$ cat src/rtl/addsub_pkg.sv
// Shared helpers for the chunked add/sub pipeline: stage count and signed
// saturation limits, all parametric in the operand width.
package addsub_pkg;

  function automatic int ceil_div(input int n, input int d);
    return (n + d - 1) / d;
  endfunction

  function automatic logic [63:0] sat_max(input int w);
    return (64'd1 << (w - 1)) - 64'd1;
  endfunction

  function automatic logic [63:0] sat_min(input int w);
    return 64'd1 << (w - 1);
  endfunction

endpackage

$ cat src/rtl/addsub_stage.sv
// One carry-chain slice [HI:LO] of the pipelined adder; the last slice also
// derives signed overflow and applies saturation before registering.
module addsub_stage
  import addsub_pkg::*;
#(
  parameter int WIDTH = 8,
  parameter int LO    = 0,
  parameter int HI    = 3,
  parameter bit LAST  = 1'b0
) (
  input  logic             clk,
  input  logic             rst_n,
  input  logic             en,
  input  logic             in_valid,
  input  logic [WIDTH-1:0] in_a,
  input  logic [WIDTH-1:0] in_bx,
  input  logic [WIDTH-1:0] in_sum,
  input  logic             in_carry,
  input  logic             in_sat,
  output logic             out_valid,
  output logic [WIDTH-1:0] out_a,
  output logic [WIDTH-1:0] out_bx,
  output logic [WIDTH-1:0] out_sum,
  output logic             out_carry,
  output logic             out_sat,
  output logic             out_ovf
);

  localparam int CW = HI - LO + 1;
  localparam logic [WIDTH-1:0] CMASK = ((WIDTH'(1) << CW) - WIDTH'(1)) << LO;
  localparam logic [WIDTH-1:0] SMAX  = WIDTH'(sat_max(WIDTH));
  localparam logic [WIDTH-1:0] SMIN  = WIDTH'(sat_min(WIDTH));

  logic [CW:0]      part_s;
  logic [WIDTH-1:0] sum_s;
  logic             ovf_s;
  logic             valid_d, valid_q;
  logic [WIDTH-1:0] a_d, a_q, bx_d, bx_q, sum_d, sum_q;
  logic             carry_d, carry_q, sat_d, sat_q, ovf_d, ovf_q;

  // Chunk add, merge into the partial sum, and (last slice) overflow/saturate.
  always_comb begin
    part_s = {1'b0, in_a[HI:LO]} + {1'b0, in_bx[HI:LO]} + {{CW{1'b0}}, in_carry};
    sum_s  = (in_sum & ~CMASK) | (WIDTH'(part_s[CW-1:0]) << LO);
    // Carry into the MSB is recovered from the MSB sum bit and its operands.
    ovf_s  = (in_a[WIDTH-1] ^ in_bx[WIDTH-1] ^ sum_s[WIDTH-1]) ^ part_s[CW];
    valid_d = valid_q;
    a_d     = a_q;
    bx_d    = bx_q;
    sum_d   = sum_q;
    carry_d = carry_q;
    sat_d   = sat_q;
    ovf_d   = ovf_q;
    if (en) begin
      valid_d = in_valid;
      a_d     = in_a;
      bx_d    = in_bx;
      carry_d = part_s[CW];
      sat_d   = in_sat;
      ovf_d   = LAST ? ovf_s : 1'b0;
      if (LAST && in_sat && ovf_s) begin
        sum_d = in_a[WIDTH-1] ? SMIN : SMAX;
      end else begin
        sum_d = sum_s;
      end
    end else begin
      valid_d = valid_q;
    end
  end

  // Slice state register.
  always_ff @(posedge clk or negedge rst_n) begin
    if (!rst_n) begin
      valid_q <= 1'b0;
      a_q     <= {WIDTH{1'b0}};
      bx_q    <= {WIDTH{1'b0}};
      sum_q   <= {WIDTH{1'b0}};
      carry_q <= 1'b0;
      sat_q   <= 1'b0;
      ovf_q   <= 1'b0;
    end else begin
      valid_q <= valid_d;
      a_q     <= a_d;
      bx_q    <= bx_d;
      sum_q   <= sum_d;
      carry_q <= carry_d;
      sat_q   <= sat_d;
      ovf_q   <= ovf_d;
    end
  end

  assign out_valid = valid_q;
  assign out_a     = a_q;
  assign out_bx    = bx_q;
  assign out_sum   = sum_q;
  assign out_carry = carry_q;
  assign out_sat   = sat_q;
  assign out_ovf   = ovf_q;

endmodule

$ cat src/rtl/addsub_pipe.sv
// Pipelined signed add/subtract with optional saturation, valid/ready flow
// control and a saturating overflow event counter.
module addsub_pipe
  import addsub_pkg::*;
#(
  parameter int WIDTH = 8,
  parameter int CHUNK = 4,
  parameter int CNT_W = 16
) (
  input  logic             clk,
  input  logic             rst_n,
  input  logic             in_valid,
  output logic             in_ready,
  input  logic [WIDTH-1:0] a,
  input  logic [WIDTH-1:0] b,
  input  logic             sub,
  input  logic             sat,
  output logic             out_valid,
  input  logic             out_ready,
  output logic [WIDTH-1:0] s,
  output logic             overflow,
  output logic             carry_out,
  input  logic             ovf_clr,
  output logic [CNT_W-1:0] ovf_count
);

  localparam int STAGES = ceil_div(WIDTH, CHUNK);

  logic             adv_s;
  logic             v_w     [0:STAGES];
  logic [WIDTH-1:0] a_w     [0:STAGES];
  logic [WIDTH-1:0] bx_w    [0:STAGES];
  logic [WIDTH-1:0] sum_w   [0:STAGES];
  logic             c_w     [0:STAGES];
  logic             sat_w   [0:STAGES];
  logic             ovf_w   [0:STAGES];
  logic [CNT_W-1:0] cnt_d, cnt_q;

  // The whole pipe stalls together; a slot moves only if the output is free.
  always_comb begin
    adv_s = !out_valid || out_ready;
  end

  assign in_ready = adv_s;
  assign v_w[0]   = in_valid;
  assign a_w[0]   = a;
  assign bx_w[0]  = b ^ {WIDTH{sub}};
  assign sum_w[0] = {WIDTH{1'b0}};
  assign c_w[0]   = sub;
  assign sat_w[0] = sat;
  assign ovf_w[0] = 1'b0;

  for (genvar k = 0; k < STAGES; k++) begin : g_stage
    localparam int LO = k * CHUNK;
    localparam int HI = (LO + CHUNK > WIDTH) ? WIDTH - 1 : LO + CHUNK - 1;
    addsub_stage #(
      .WIDTH (WIDTH),
      .LO    (LO),
      .HI    (HI),
      .LAST  (k == STAGES - 1)
    ) u_stage (
      .clk       (clk),
      .rst_n     (rst_n),
      .en        (adv_s),
      .in_valid  (v_w[k]),
      .in_a      (a_w[k]),
      .in_bx     (bx_w[k]),
      .in_sum    (sum_w[k]),
      .in_carry  (c_w[k]),
      .in_sat    (sat_w[k]),
      .out_valid (v_w[k+1]),
      .out_a     (a_w[k+1]),
      .out_bx    (bx_w[k+1]),
      .out_sum   (sum_w[k+1]),
      .out_carry (c_w[k+1]),
      .out_sat   (sat_w[k+1]),
      .out_ovf   (ovf_w[k+1])
    );
  end

  assign out_valid = v_w[STAGES];
  assign s         = sum_w[STAGES];
  assign overflow  = ovf_w[STAGES];
  assign carry_out = c_w[STAGES];
  assign ovf_count = cnt_q;

  // Overflow event counter: clear wins over a coincident count, sticks at max.
  always_comb begin
    cnt_d = cnt_q;
    if (ovf_clr) begin
      cnt_d = {CNT_W{1'b0}};
    end else if (out_valid && out_ready && overflow && (cnt_q != {CNT_W{1'b1}})) begin
      cnt_d = cnt_q + {{(CNT_W-1){1'b0}}, 1'b1};
    end else begin
      cnt_d = cnt_q;
    end
  end

  // Counter register.
  always_ff @(posedge clk or negedge rst_n) begin
    if (!rst_n) begin
      cnt_q <= {CNT_W{1'b0}};
    end else begin
      cnt_q <= cnt_d;
    end
  end

endmodule

$ cat config.mk
export PLATFORM = asap7
export DESIGN_NAME = addsub_pipe
export DESIGN_NICKNAME = d
export VERILOG_FILES = /design/src/rtl/addsub_pkg.sv /design/src/rtl/addsub_stage.sv /design/src/rtl/addsub_pipe.sv
export SDC_FILE = /design/constraint.sdc
export NUM_CORES = 1
export LEC_CHECK = 0
export BUFFER_PORTS_ARGS = -buffer_cell BUFx2_ASAP7_75t_R
export CAP_MARGIN = 20
export CORE_MARGIN = 1
export CORE_UTILIZATION = 55
export CORNER = TC
export DETAILED_ROUTE_END_ITERATION = 8
export GPL_ROUTABILITY_DRIVEN = 0
export PLACE_DENSITY = 0.82
export SLEW_MARGIN = 20
export SYNTH_ARGS = -nofsm -noshare
export SYNTH_HDL_FRONTEND = slang
export SYNTH_SLANG_ARGS = --single-unit
export TNS_END_PERCENT = 5
$ cat constraint.sdc
# times in ps, capacitances in fF
create_clock -name clk -period 668 [get_ports clk]
set_input_delay 100.2 -clock clk [delete_from_list [all_inputs] [get_ports clk]]
set_output_delay 100.2 -clock clk [all_outputs]
set_load 2 [all_outputs]
==> impl_summary.txt, run 1 <==
----------------------------------------------------
[Clock tree]
  Setup bufs post-CTS ... 0
  Post-cts repair resize count ... 0
  Clock latency on the worst-skew pair ... 54 ps
  Clock slew at reported path FFs ... 38 ps
  Clock sink total ... 42
  Maximum clock insertion buffer count ... 2
  H-Tree Level Count ... 2
  Num CTS Buffers ... 5
  CTS tree ... built
  Root Buffer Master ... BUFx2_ASAP7_75t_R
  Hold-fix buffer count after cts ... 0

[Synth]
  Yosys Warn Count ... 1
  Sequential cell area fraction in the yosys report ... 45.12%
  Number of library cell types mapped by synthesis ... 30
  Seq cells post-synth ... 42
  Synthesized instance count ... 248
  Average size of a mapped cell ... 0.1423 sq um
  Post-Synthesis Cell Area ... 35.28 sq um

[Place]
  Number of instances in the placed design ... 392
  Post-DP Area ... 42.06 sq um
  Dpl hpwl ... 467.6 um
  Port-buffer cells ... 50

[STA]
  Clock Skews ... 4.457 ps
  Setup repair after global routing missed its margin ... false
  Achievable Freq ... 2404 MHz
  Final worst-path cycle share ... 62.28%
  Number of endpoints with negative hold slack in the final report ... 0
  Min cycle time layout ... 416.0 ps
  Slew Limit Headroom ... 42.54%
  Minimum hold slack ... 52.66 ps
  Final setup violating endpoints ... 0
  Number of slew-limit violations in the final report ... 0
  Transition time of the tightest slew-check pin ... 183.9 ps
  Total negative setup slack ... 0 ps

[Min path]
  Hold path startpoint ... g_stage[0].u_stage.out_valid
  Hold/Removal Path Class ... register to register
  Hold endpoint ... g_stage[1].u_stage.out_valid
  Cell count of the worst hold path ... 1

[Detailed routing]
  Initial DRC count ... 67
  Via count normalized by instance count ... 6.080
  DR DRC count ... 0
  Total Routed Length ... 595 um
  Post-detailed-route wirelength per cell ... 1.488 um
  Antenna Violating Nets Remaining ... 0
  First-pass iteration count of the detailed router ... 4
  Number of vias after detailed routing ... 2,432

[Global routing]
  Global-route wire length before repair ... 1.021 mm
  GRT Resource Usage Total ... 7.778%
  Sum of overflow across all layers after global routing ... 0
  Vias in the first global route ... 2,421
  Pin count of the biggest net entering global routing ... 43

[Cells and area]
  Final Cell Area ... 42.89 sq um
  Number of nets in the layout ... 370
  Number of standard cells in the layout, taps in and fillers out ... 400
  P&R area growth vs syn ... 21.57%
  Filler cells ... 349
  Share of layout cells above drive strength 1 ... 35.96%
  Diode insertion count for antenna repair ... 0

[Critical path]
  Maximum fanout count along the critical path ... 7
  Endpoint of the most critical register-to-register path ... g_stage[1].u_stage.out_sum[5]
  Setup slack, reg-to-reg ... 252 ps
  Chain of cells forming the critical path ... INVx1, FAx1, INVx1, FAx1, INVx1, FAx1, INVx1, OA211x2, OA21x2, OR3x1, OA211x2
  Cell count of the worst reg-to-reg path ... 11
  Data arrival at the endpoint of the critical path ... 468 ps
  Critical path data required time ... 720 ps
  Most prevalent standard cell on the critical path ... INVx1_ASAP7_75t_R
  Category of the worst setup path launch point ... register
  Class of the most critical setup path ... register to register
  Worst r2r src ... g_stage[0].u_stage.out_bx[4]
  Endpoint kind of the worst setup timing path ... register
  Largest incremental delay on the critical path ... 62 ps
  Crit-path slowest cell ... DFFASRHQNx1_ASAP7_75t_R

[Floorplan]
  Number of standard-cell rows in the floorplan ... 29
  IO Count ... 51
  Width of the chip ... 10.01 um
  Placeable core region ... 62.15 sq um
  Die area ... 100.2 sq um
  Vertical extent of the die ... 10.01 um
  Initial Util ... 56.77%

[Power and ir drop]
  Clock power share ... 21.1%
  Sequential cell fraction of total power ... 39.9%
  Sw Share ... 35.66%
  Static leakage power ... 28.96 nW
  NetSw ... 0.07387 mW
  Areal power density over the cells ... 4830 nW/um^2
  Cell-internal power ... 0.1333 mW
  Combinational Power Share ... 39.0%
  Worst VDD drop ... 1.369 mV

[Flow run]
  Max-Cap Viols ... 0

[Outcome]
  Result of the run ... finished clean

----------------------------------------------------
-- kinds of logic after synthesis --
logic type	Yosys count	share of synthesized area, %
other	1	0.1240
buffers and inverters	57	7.562
xor gates and xnor gates	16	7.438
AOI/OAI and AO/OA	52	16.49
and+or+nand+nor	73	19.42
adders and majority gates	7	3.843
DFF	42	45.12
-- power by group through the flow --
stage | sequential [mW] | clock [mW] | combinational, mW
floorplan | 0.0837 | 0 | 0.0637
global placement | 0.0846 | 0 | 0.0803
detailed placement | 0.0850 | 0 | 0.0811
CTS | 0.0828 | 0.0446 | 0.0814
global route | 0.0836 | 0.0467 | 0.0852
finish | 0.0826 | 0.0437 | 0.0809
-- worst max-delay path, delay by kind of cell (launching register included) --
family                     cells  cell delay (ps)
buffers and inverters          4               83
and+or+nand+nor                1               31
DFF                            1               62
AOI/OAI and AO/OA              3              118
adders and majority gates      3              118
-- registers in the layout (all words and copies together) (netlist names) --
signal                     flops
g_stage.u_stage.out_bx         4
g_stage.u_stage.out_a          4
g_stage.u_stage.out_carry      2
g_stage.u_stage.out_ovf        1
g_stage.u_stage.out_sum       12
g_stage.u_stage.out_sat        1
g_stage.u_stage.out_valid      2
ovf_count                     16
-- cell usage in the layout, fill, tap and decap left out --
cell                      n
OR2x2_ASAP7_75t_R         9
BUFx8_ASAP7_75t_R         1
XOR2x2_ASAP7_75t_R        6
AO31x2_ASAP7_75t_R        1
OR3x1_ASAP7_75t_R        10
OA22x2_ASAP7_75t_R        1
BUFx10_ASAP7_75t_R        1
AND3x1_ASAP7_75t_R        7
INVx4_ASAP7_75t_R         1
INVx1_ASAP7_75t_R        51
AOI22x1_ASAP7_75t_R       4
BUFx3_ASAP7_75t_R         1
TIEHIx1_ASAP7_75t_R      42
AOI211x1_ASAP7_75t_R      3
OAI21x1_ASAP7_75t_R       1
AND3x2_ASAP7_75t_R        1
OA211x2_ASAP7_75t_R      11
NOR2x1_ASAP7_75t_R       12
MAJx2_ASAP7_75t_R         1
AND2x2_ASAP7_75t_R       16
OR5x1_ASAP7_75t_R         3
BUFx2_ASAP7_75t_R        55
XNOR2x1_ASAP7_75t_R       4
AOI21x1_ASAP7_75t_R       4
DFFASRHQNx1_ASAP7_75t_R  42
FAx1_ASAP7_75t_R          6
OR4x2_ASAP7_75t_R         1
OR4x1_ASAP7_75t_R         3
OA21x2_ASAP7_75t_R        7
AND5x1_ASAP7_75t_R        2
XNOR2x2_ASAP7_75t_R       6
AO21x1_ASAP7_75t_R       20
NAND2x1_ASAP7_75t_R       5
AND2x4_ASAP7_75t_R        4
-- area by class of cell --
cell class                 instances  area (sq um)  share of cell area (%)
clock buffer                       7        0.7436                   1.734
timing repair buffer              51         3.732                   8.702
multi-input combinational        148         16.65                   38.82
tie                               42         1.837                   4.283
tap                               58         1.691                   3.943
clock inverter                     1       0.08748                  0.2039
sequential                        42         15.92                   37.12
inverter                          51         2.231                   5.201
-- Yosys cell counts --
master	count	area share, %
BUFx2_ASAP7_75t_R	6	1.2
OAI21x1_ASAP7_75t_R	1	0.33
INVx1_ASAP7_75t_R	51	6.3
FAx1_ASAP7_75t_R	6	3.5
DFFASRHQNx1_ASAP7_75t_R	42	45
OR2x2_ASAP7_75t_R	9	2.2
TIEHIx1_ASAP7_75t_R	1	0.12
OR4x2_ASAP7_75t_R	1	0.33
OR3x1_ASAP7_75t_R	10	2.5
OR5x1_ASAP7_75t_R	3	0.99
AOI22x1_ASAP7_75t_R	4	1.7
AO21x1_ASAP7_75t_R	20	5.0
XOR2x2_ASAP7_75t_R	6	2.7
AOI21x1_ASAP7_75t_R	4	1.3
OA22x2_ASAP7_75t_R	1	0.41
AND3x1_ASAP7_75t_R	7	1.7
AOI211x1_ASAP7_75t_R	3	1.5
AND2x4_ASAP7_75t_R	4	1.7
XNOR2x1_ASAP7_75t_R	4	2.0
AND2x2_ASAP7_75t_R	16	4.0
AND5x1_ASAP7_75t_R	2	0.66
AND3x2_ASAP7_75t_R	1	0.29
OR4x1_ASAP7_75t_R	3	0.87
NOR2x1_ASAP7_75t_R	12	3.0
NAND2x1_ASAP7_75t_R	5	1.2
MAJx2_ASAP7_75t_R	1	0.37
AO31x2_ASAP7_75t_R	1	0.66
OA21x2_ASAP7_75t_R	7	2.0
OA211x2_ASAP7_75t_R	11	3.6
XNOR2x2_ASAP7_75t_R	6	2.7
-- routing by layer --
| layer | wire length, um | GRT usage, % |
|---|---|---|
| M4 | 76 | 3.265 |
| M7 | 0 | 0 |
| M3 | 305 | 16.94 |
| M6 | 0 | 0 |
| M2 | 197 | 15.45 |
| M5 | 16 | 2.085 |
-- through the flow --
stage / utilization (%) / setup WS, ps / power, mW
after CTS: 69.01 / 250.7 / 0.2087
after floorplan: - / 281.9 / 0.1473
after detailed placement: 67.68 / 258.1 / 0.1661
after global routing: 69.01 / 233.5 / 0.2155
after global placement: 67.68 / 270.0 / 0.1649
final: 69.01 / 252.0 / 0.2072
-- how the worst max path moves through the flow --
stage	start	endpoint
finish	g_stage[0].u_stage.out_bx[4]	g_stage[1].u_stage.out_sum[5]
global route	g_stage[0].u_stage.out_bx[4]	g_stage[1].u_stage.out_sum[5]
CTS	g_stage[0].u_stage.out_bx[4]	g_stage[1].u_stage.out_sum[5]
detailed placement	g_stage[0].u_stage.out_bx[4]	g_stage[1].u_stage.out_sum[5]
global placement	g_stage[0].u_stage.out_bx[4]	g_stage[1].u_stage.out_sum[5]
floorplan	g_stage[0].u_stage.out_bx[4]	g_stage[1].u_stage.out_sum[4]
Note: power is estimated with default switching activity, not from simulation.
==> inputs of run 2 (changes only) <==
- CORE_UTILIZATION: 55 -> 51
- PLACE_DENSITY: 0.82 -> 0.8
- clock period: 668 -> 360 ps (I/O delays scaled with it)
==> run 2 against run 1 <==
  * The run now ends with negative setup slack unresolved
  * Non-clock buffer count up 8
  * Critical path depth increased by 1
  * First-iteration DRC count is 15% lower
  * Sequential power increased by 86%
  * Clock skew up 1.5 ps
  * Register-to-register slack got worse by 250 ps
  * Sequential share of layout area fell by 0.66 points
  * Clock-buffer cell count grew 1
  * Die area is 6.2% higher
  * Cell area rose by 1.8%
  * Utilization decreased by 3.8 points
  * Total power up 90%
  * Critical path type unchanged
  * Largest power group is now combinational cells
  * Highest routed layer unchanged
==> impl_summary.txt, run 2 (synthesis results as in run 1) <==
----------------------------------------------------
[Outcome]
  Result of the run ... finished with violations (was finished clean)
  Violated checks ... negative setup slack

[Floorplan]
  Width of the chip ... 10.32 um (was 10.01 um)
  Number of standard-cell rows in the floorplan ... 30 (was 29)
  Vertical extent of the die ... 10.32 um (was 10.01 um)
  Placeable core region ... 66.92 sq um (was 62.15 sq um)
  IO Count ... 51 (unchanged)
  Die area ... 106.4 sq um (was 100.2 sq um)
  Initial Util ... 52.72% (was 56.77%)

[Cells and area]
  Max FFs per register ... 16 (unchanged)
  Filler cells ... 354 (was 349)
  P&R area growth vs syn ... 23.76% (was 21.57%)
  Most frequent standard cell in the layout excluding fill and tap cells ... BUFx2_ASAP7_75t_R (unchanged)
  Share of layout cells above drive strength 1 ... 38.00% (was 35.96%)
  Number of nets in the layout ... 378 (was 370)
  Sequential cell area ... 15.92 sq um (unchanged)
  Footprint of the multi-input gates ... 16.65 sq um (unchanged)
  Commonest cells after routing, fill and taps aside ... BUFx2_ASAP7_75t_R, INVx1_ASAP7_75t_R, DFFASRHQNx1_ASAP7_75t_R, TIEHIx1_ASAP7_75t_R, AO21x1_ASAP7_75t_R (unchanged)
  Diode insertion count for antenna repair ... 0 (unchanged)
  Number of standard cells in the layout, taps in and fillers out ... 410 (was 400)

[Detailed routing]
  M2 WL ... 223 um (was 197 um)
  First-pass iteration count of the detailed router ... 3 (was 4)
  DR DRC count ... 0 (unchanged)
  Number of vias after detailed routing ... 2,452 (was 2,432)
  Initial DRC count ... 57 (was 67)
  Via count normalized by instance count ... 5.980 (was 6.080)
  Post-detailed-route wirelength per cell ... 1.473 um (was 1.488 um)
  WL M3 ... 307 um (was 305 um)
  Antenna Violating Nets Remaining ... 0 (unchanged)
  M4 Wirelength ... 59 um (was 76 um)
  Total Routed Length ... 604 um (was 595 um)

[STA]
  Minimum hold slack ... 13.36 ps (was 52.66 ps)
  Achievable Freq ... 2770 MHz (was 2404 MHz)
  Final setup violating endpoints ... 2 (was 0)
  Setup repair after global routing missed its margin ... true (was false)
  Setup slack after layout ... -0.9782 ps (was 252.0 ps)
  Number of slew-limit violations in the final report ... 0 (unchanged)
  Final worst-path cycle share ... 100.3% (was 62.28%)
  Clock Skews ... 5.991 ps (was 4.457 ps)
  Min cycle time layout ... 361.0 ps (was 416.0 ps)
  Slew Limit Headroom ... 43.54% (was 42.54%)
  Number of endpoints with negative hold slack in the final report ... 0 (unchanged)
  Transition time of the tightest slew-check pin ... 180.7 ps (was 183.9 ps)

[Power and ir drop]
  Combinational Power Share ... 40.5% (was 39.0%)
  Areal power density over the cells ... 9010 nW/um^2 (was 4830 nW/um^2)
  Sw Share ... 34.86% (was 35.66%)
  Sequential cell fraction of total power ... 39.1% (was 39.9%)
  Worst VDD drop ... 2.063 mV (was 1.369 mV)
  Clock power share ... 20.4% (was 21.1%)
  Cell-internal power ... 0.2562 mW (was 0.1333 mW)
  Static leakage power ... 29.89 nW (was 28.96 nW)
  NetSw ... 0.1372 mW (was 0.07387 mW)

[Global routing]
  Pin count of the biggest net entering global routing ... 43 (unchanged)
  Vias in the first global route ... 2,378 (was 2,421)
  GRT Resource Usage Total ... 7.303% (was 7.778%)
  Global-route wire length before repair ... 1.044 mm (was 1.021 mm)
  Sum of overflow across all layers after global routing ... 0 (unchanged)

[Clock tree]
  CTS tree ... built (unchanged)
  H-Tree Level Count ... 2 (unchanged)
  Maximum clock insertion buffer count ... 2 (unchanged)
  Clock slew at reported path FFs ... 37 ps (was 38 ps)
  Num CTS Buffers ... 5 (unchanged)
  Clock sink total ... 42 (unchanged)
  Root Buffer Master ... BUFx2_ASAP7_75t_R (unchanged)
  Clock latency on the worst-skew pair ... 55 ps (was 54 ps)

[Critical path]
  Data arrival at the endpoint of the critical path ... 397 ps (was 468 ps)
  Category of the worst setup path launch point ... register (unchanged)
  Buffer and inverter count on the worst path ... 5 (was 4)
  Largest incremental delay on the critical path ... 65 ps (was 62 ps)
  Cell family contributing the most delay on the critical path ... buffers and inverters (was compound AO/OA/AOI/OAI gates)
  Critical path data required time ... 396 ps (was 720 ps)
  Maximum fanout count along the critical path ... 7 (unchanged)
  Crit-path slowest cell ... DFFASRHQNx1_ASAP7_75t_R (unchanged)
  Endpoint kind of the worst setup timing path ... register (unchanged)
  Chain of cells forming the critical path ... INVx2, FAx1, INVx1, FAx1, INVx1, FAx1, INVx1, BUFx3, AOI211x1, OA21x2, OR3x1, OA211x2 (was INVx1, FAx1, INVx1, FAx1, INVx1, FAx1, INVx1, OA211x2, OA21x2, OR3x1, OA211x2)
  Class of the most critical setup path ... register to register (unchanged)

[Flow run]
  Max-Cap Viols ... 0 (unchanged)

[Place]
  Number of instances in the placed design ... 397 (was 392)
  Dpl hpwl ... 482.7 um (was 467.6 um)
  Port-buffer cells ... 50 (unchanged)

[Min path]
  Hold/Removal Path Class ... primary input to register (was register to register)

----------------------------------------------------
-- run 2: cell count changes in the layout (fill, tap and decap cells not counted) --
cell and change:
BUFx2_ASAP7_75t_R +1, BUFx3_ASAP7_75t_R +8, INVx1_ASAP7_75t_R -2, INVx2_ASAP7_75t_R +2
INVx4_ASAP7_75t_R -1
-- run 2: per-stage QoR --
| stage | worst slack (ps) | cell area (sq um) | setup TNS (ps) | power [mW] | utilization, % |
|---|---|---|---|---|---|
| 2_1_floorplan | -26.05 | 37.08 | -154.8 | 0.2734 | - |
| 3_3_place_gp | 8.387 | 42.38 | 0 | 0.3090 | 63.33 |
| 3_5_place_dp | 0.08313 | 42.38 | 0 | 0.3115 | 63.33 |
| 4_1_cts | -1.111 | 43.58 | -2.923 | 0.3943 | 65.12 |
| 5_1_grt | -13.06 | 43.67 | -39.05 | 0.4090 | 65.25 |
| 6_report | -0.9782 | 43.67 | -1.209 | 0.3934 | 65.25 |
-- run 2: path summary, 6_finish.rpt --
| path | from | to | slack (ps) | depth (start not counted) |
|---|---|---|---|---|
| min reg2reg | g_stage[0].u_stage.out_valid | g_stage[1].u_stage.out_valid | 52 | 1 |
| max reg2reg | g_stage[0].u_stage.out_a[4] | g_stage[1].u_stage.out_sum[6] | -1 | 12 |
| max | g_stage[0].u_stage.out_a[4] | g_stage[1].u_stage.out_sum[6] | -1 | 12 |
| max in group asynchronous | rst_n | g_stage[0].u_stage.out_bx[5] | 294 | 1 |
| min | a[6] | g_stage[0].u_stage.out_a[6] | 13 | 2 |
| min in group asynchronous | rst_n | ovf_count[8] | 27 | 1 |
-- run 2: area by class of cell --
cell class                 instances  area share (%)
multi-input combinational        148           38.13
sequential                        42           36.46
inverter                          51           5.175
timing repair buffer              59           10.15
clock buffer                       8           1.870
tap                               60           4.007
tie                               42           4.207
-- run 2: layer usage --
metal	vias up	global-route usage [%]	share of wire [%]
M7	-	0	0
M2	1339	15.64	37
M6	0	0	0
M4	20	2.582	9.8
M5	0	1.947	2.3
M1	943	-	-
M3	150	15.32	51
-- run 2: what timing repair did --
item | in CTS | in global routing
pin swaps | 13 | 7
setup buffers | 4 | 1
hold buffers | 0 | 0
endpoints found under the setup margin | 3 | 7
resized for setup | 2 | 0
-- run 2: power groups by stage --
stage / Clock, mW / Sequential, mW / Combinational [mW]
after floorplan: 0 / 0.155 / 0.118
after global placement: 0 / 0.157 / 0.152
after detailed placement: 0 / 0.158 / 0.154
after CTS: 0.0812 / 0.154 / 0.159
after global routing: 0.0856 / 0.155 / 0.168
final: 0.0801 / 0.154 / 0.160
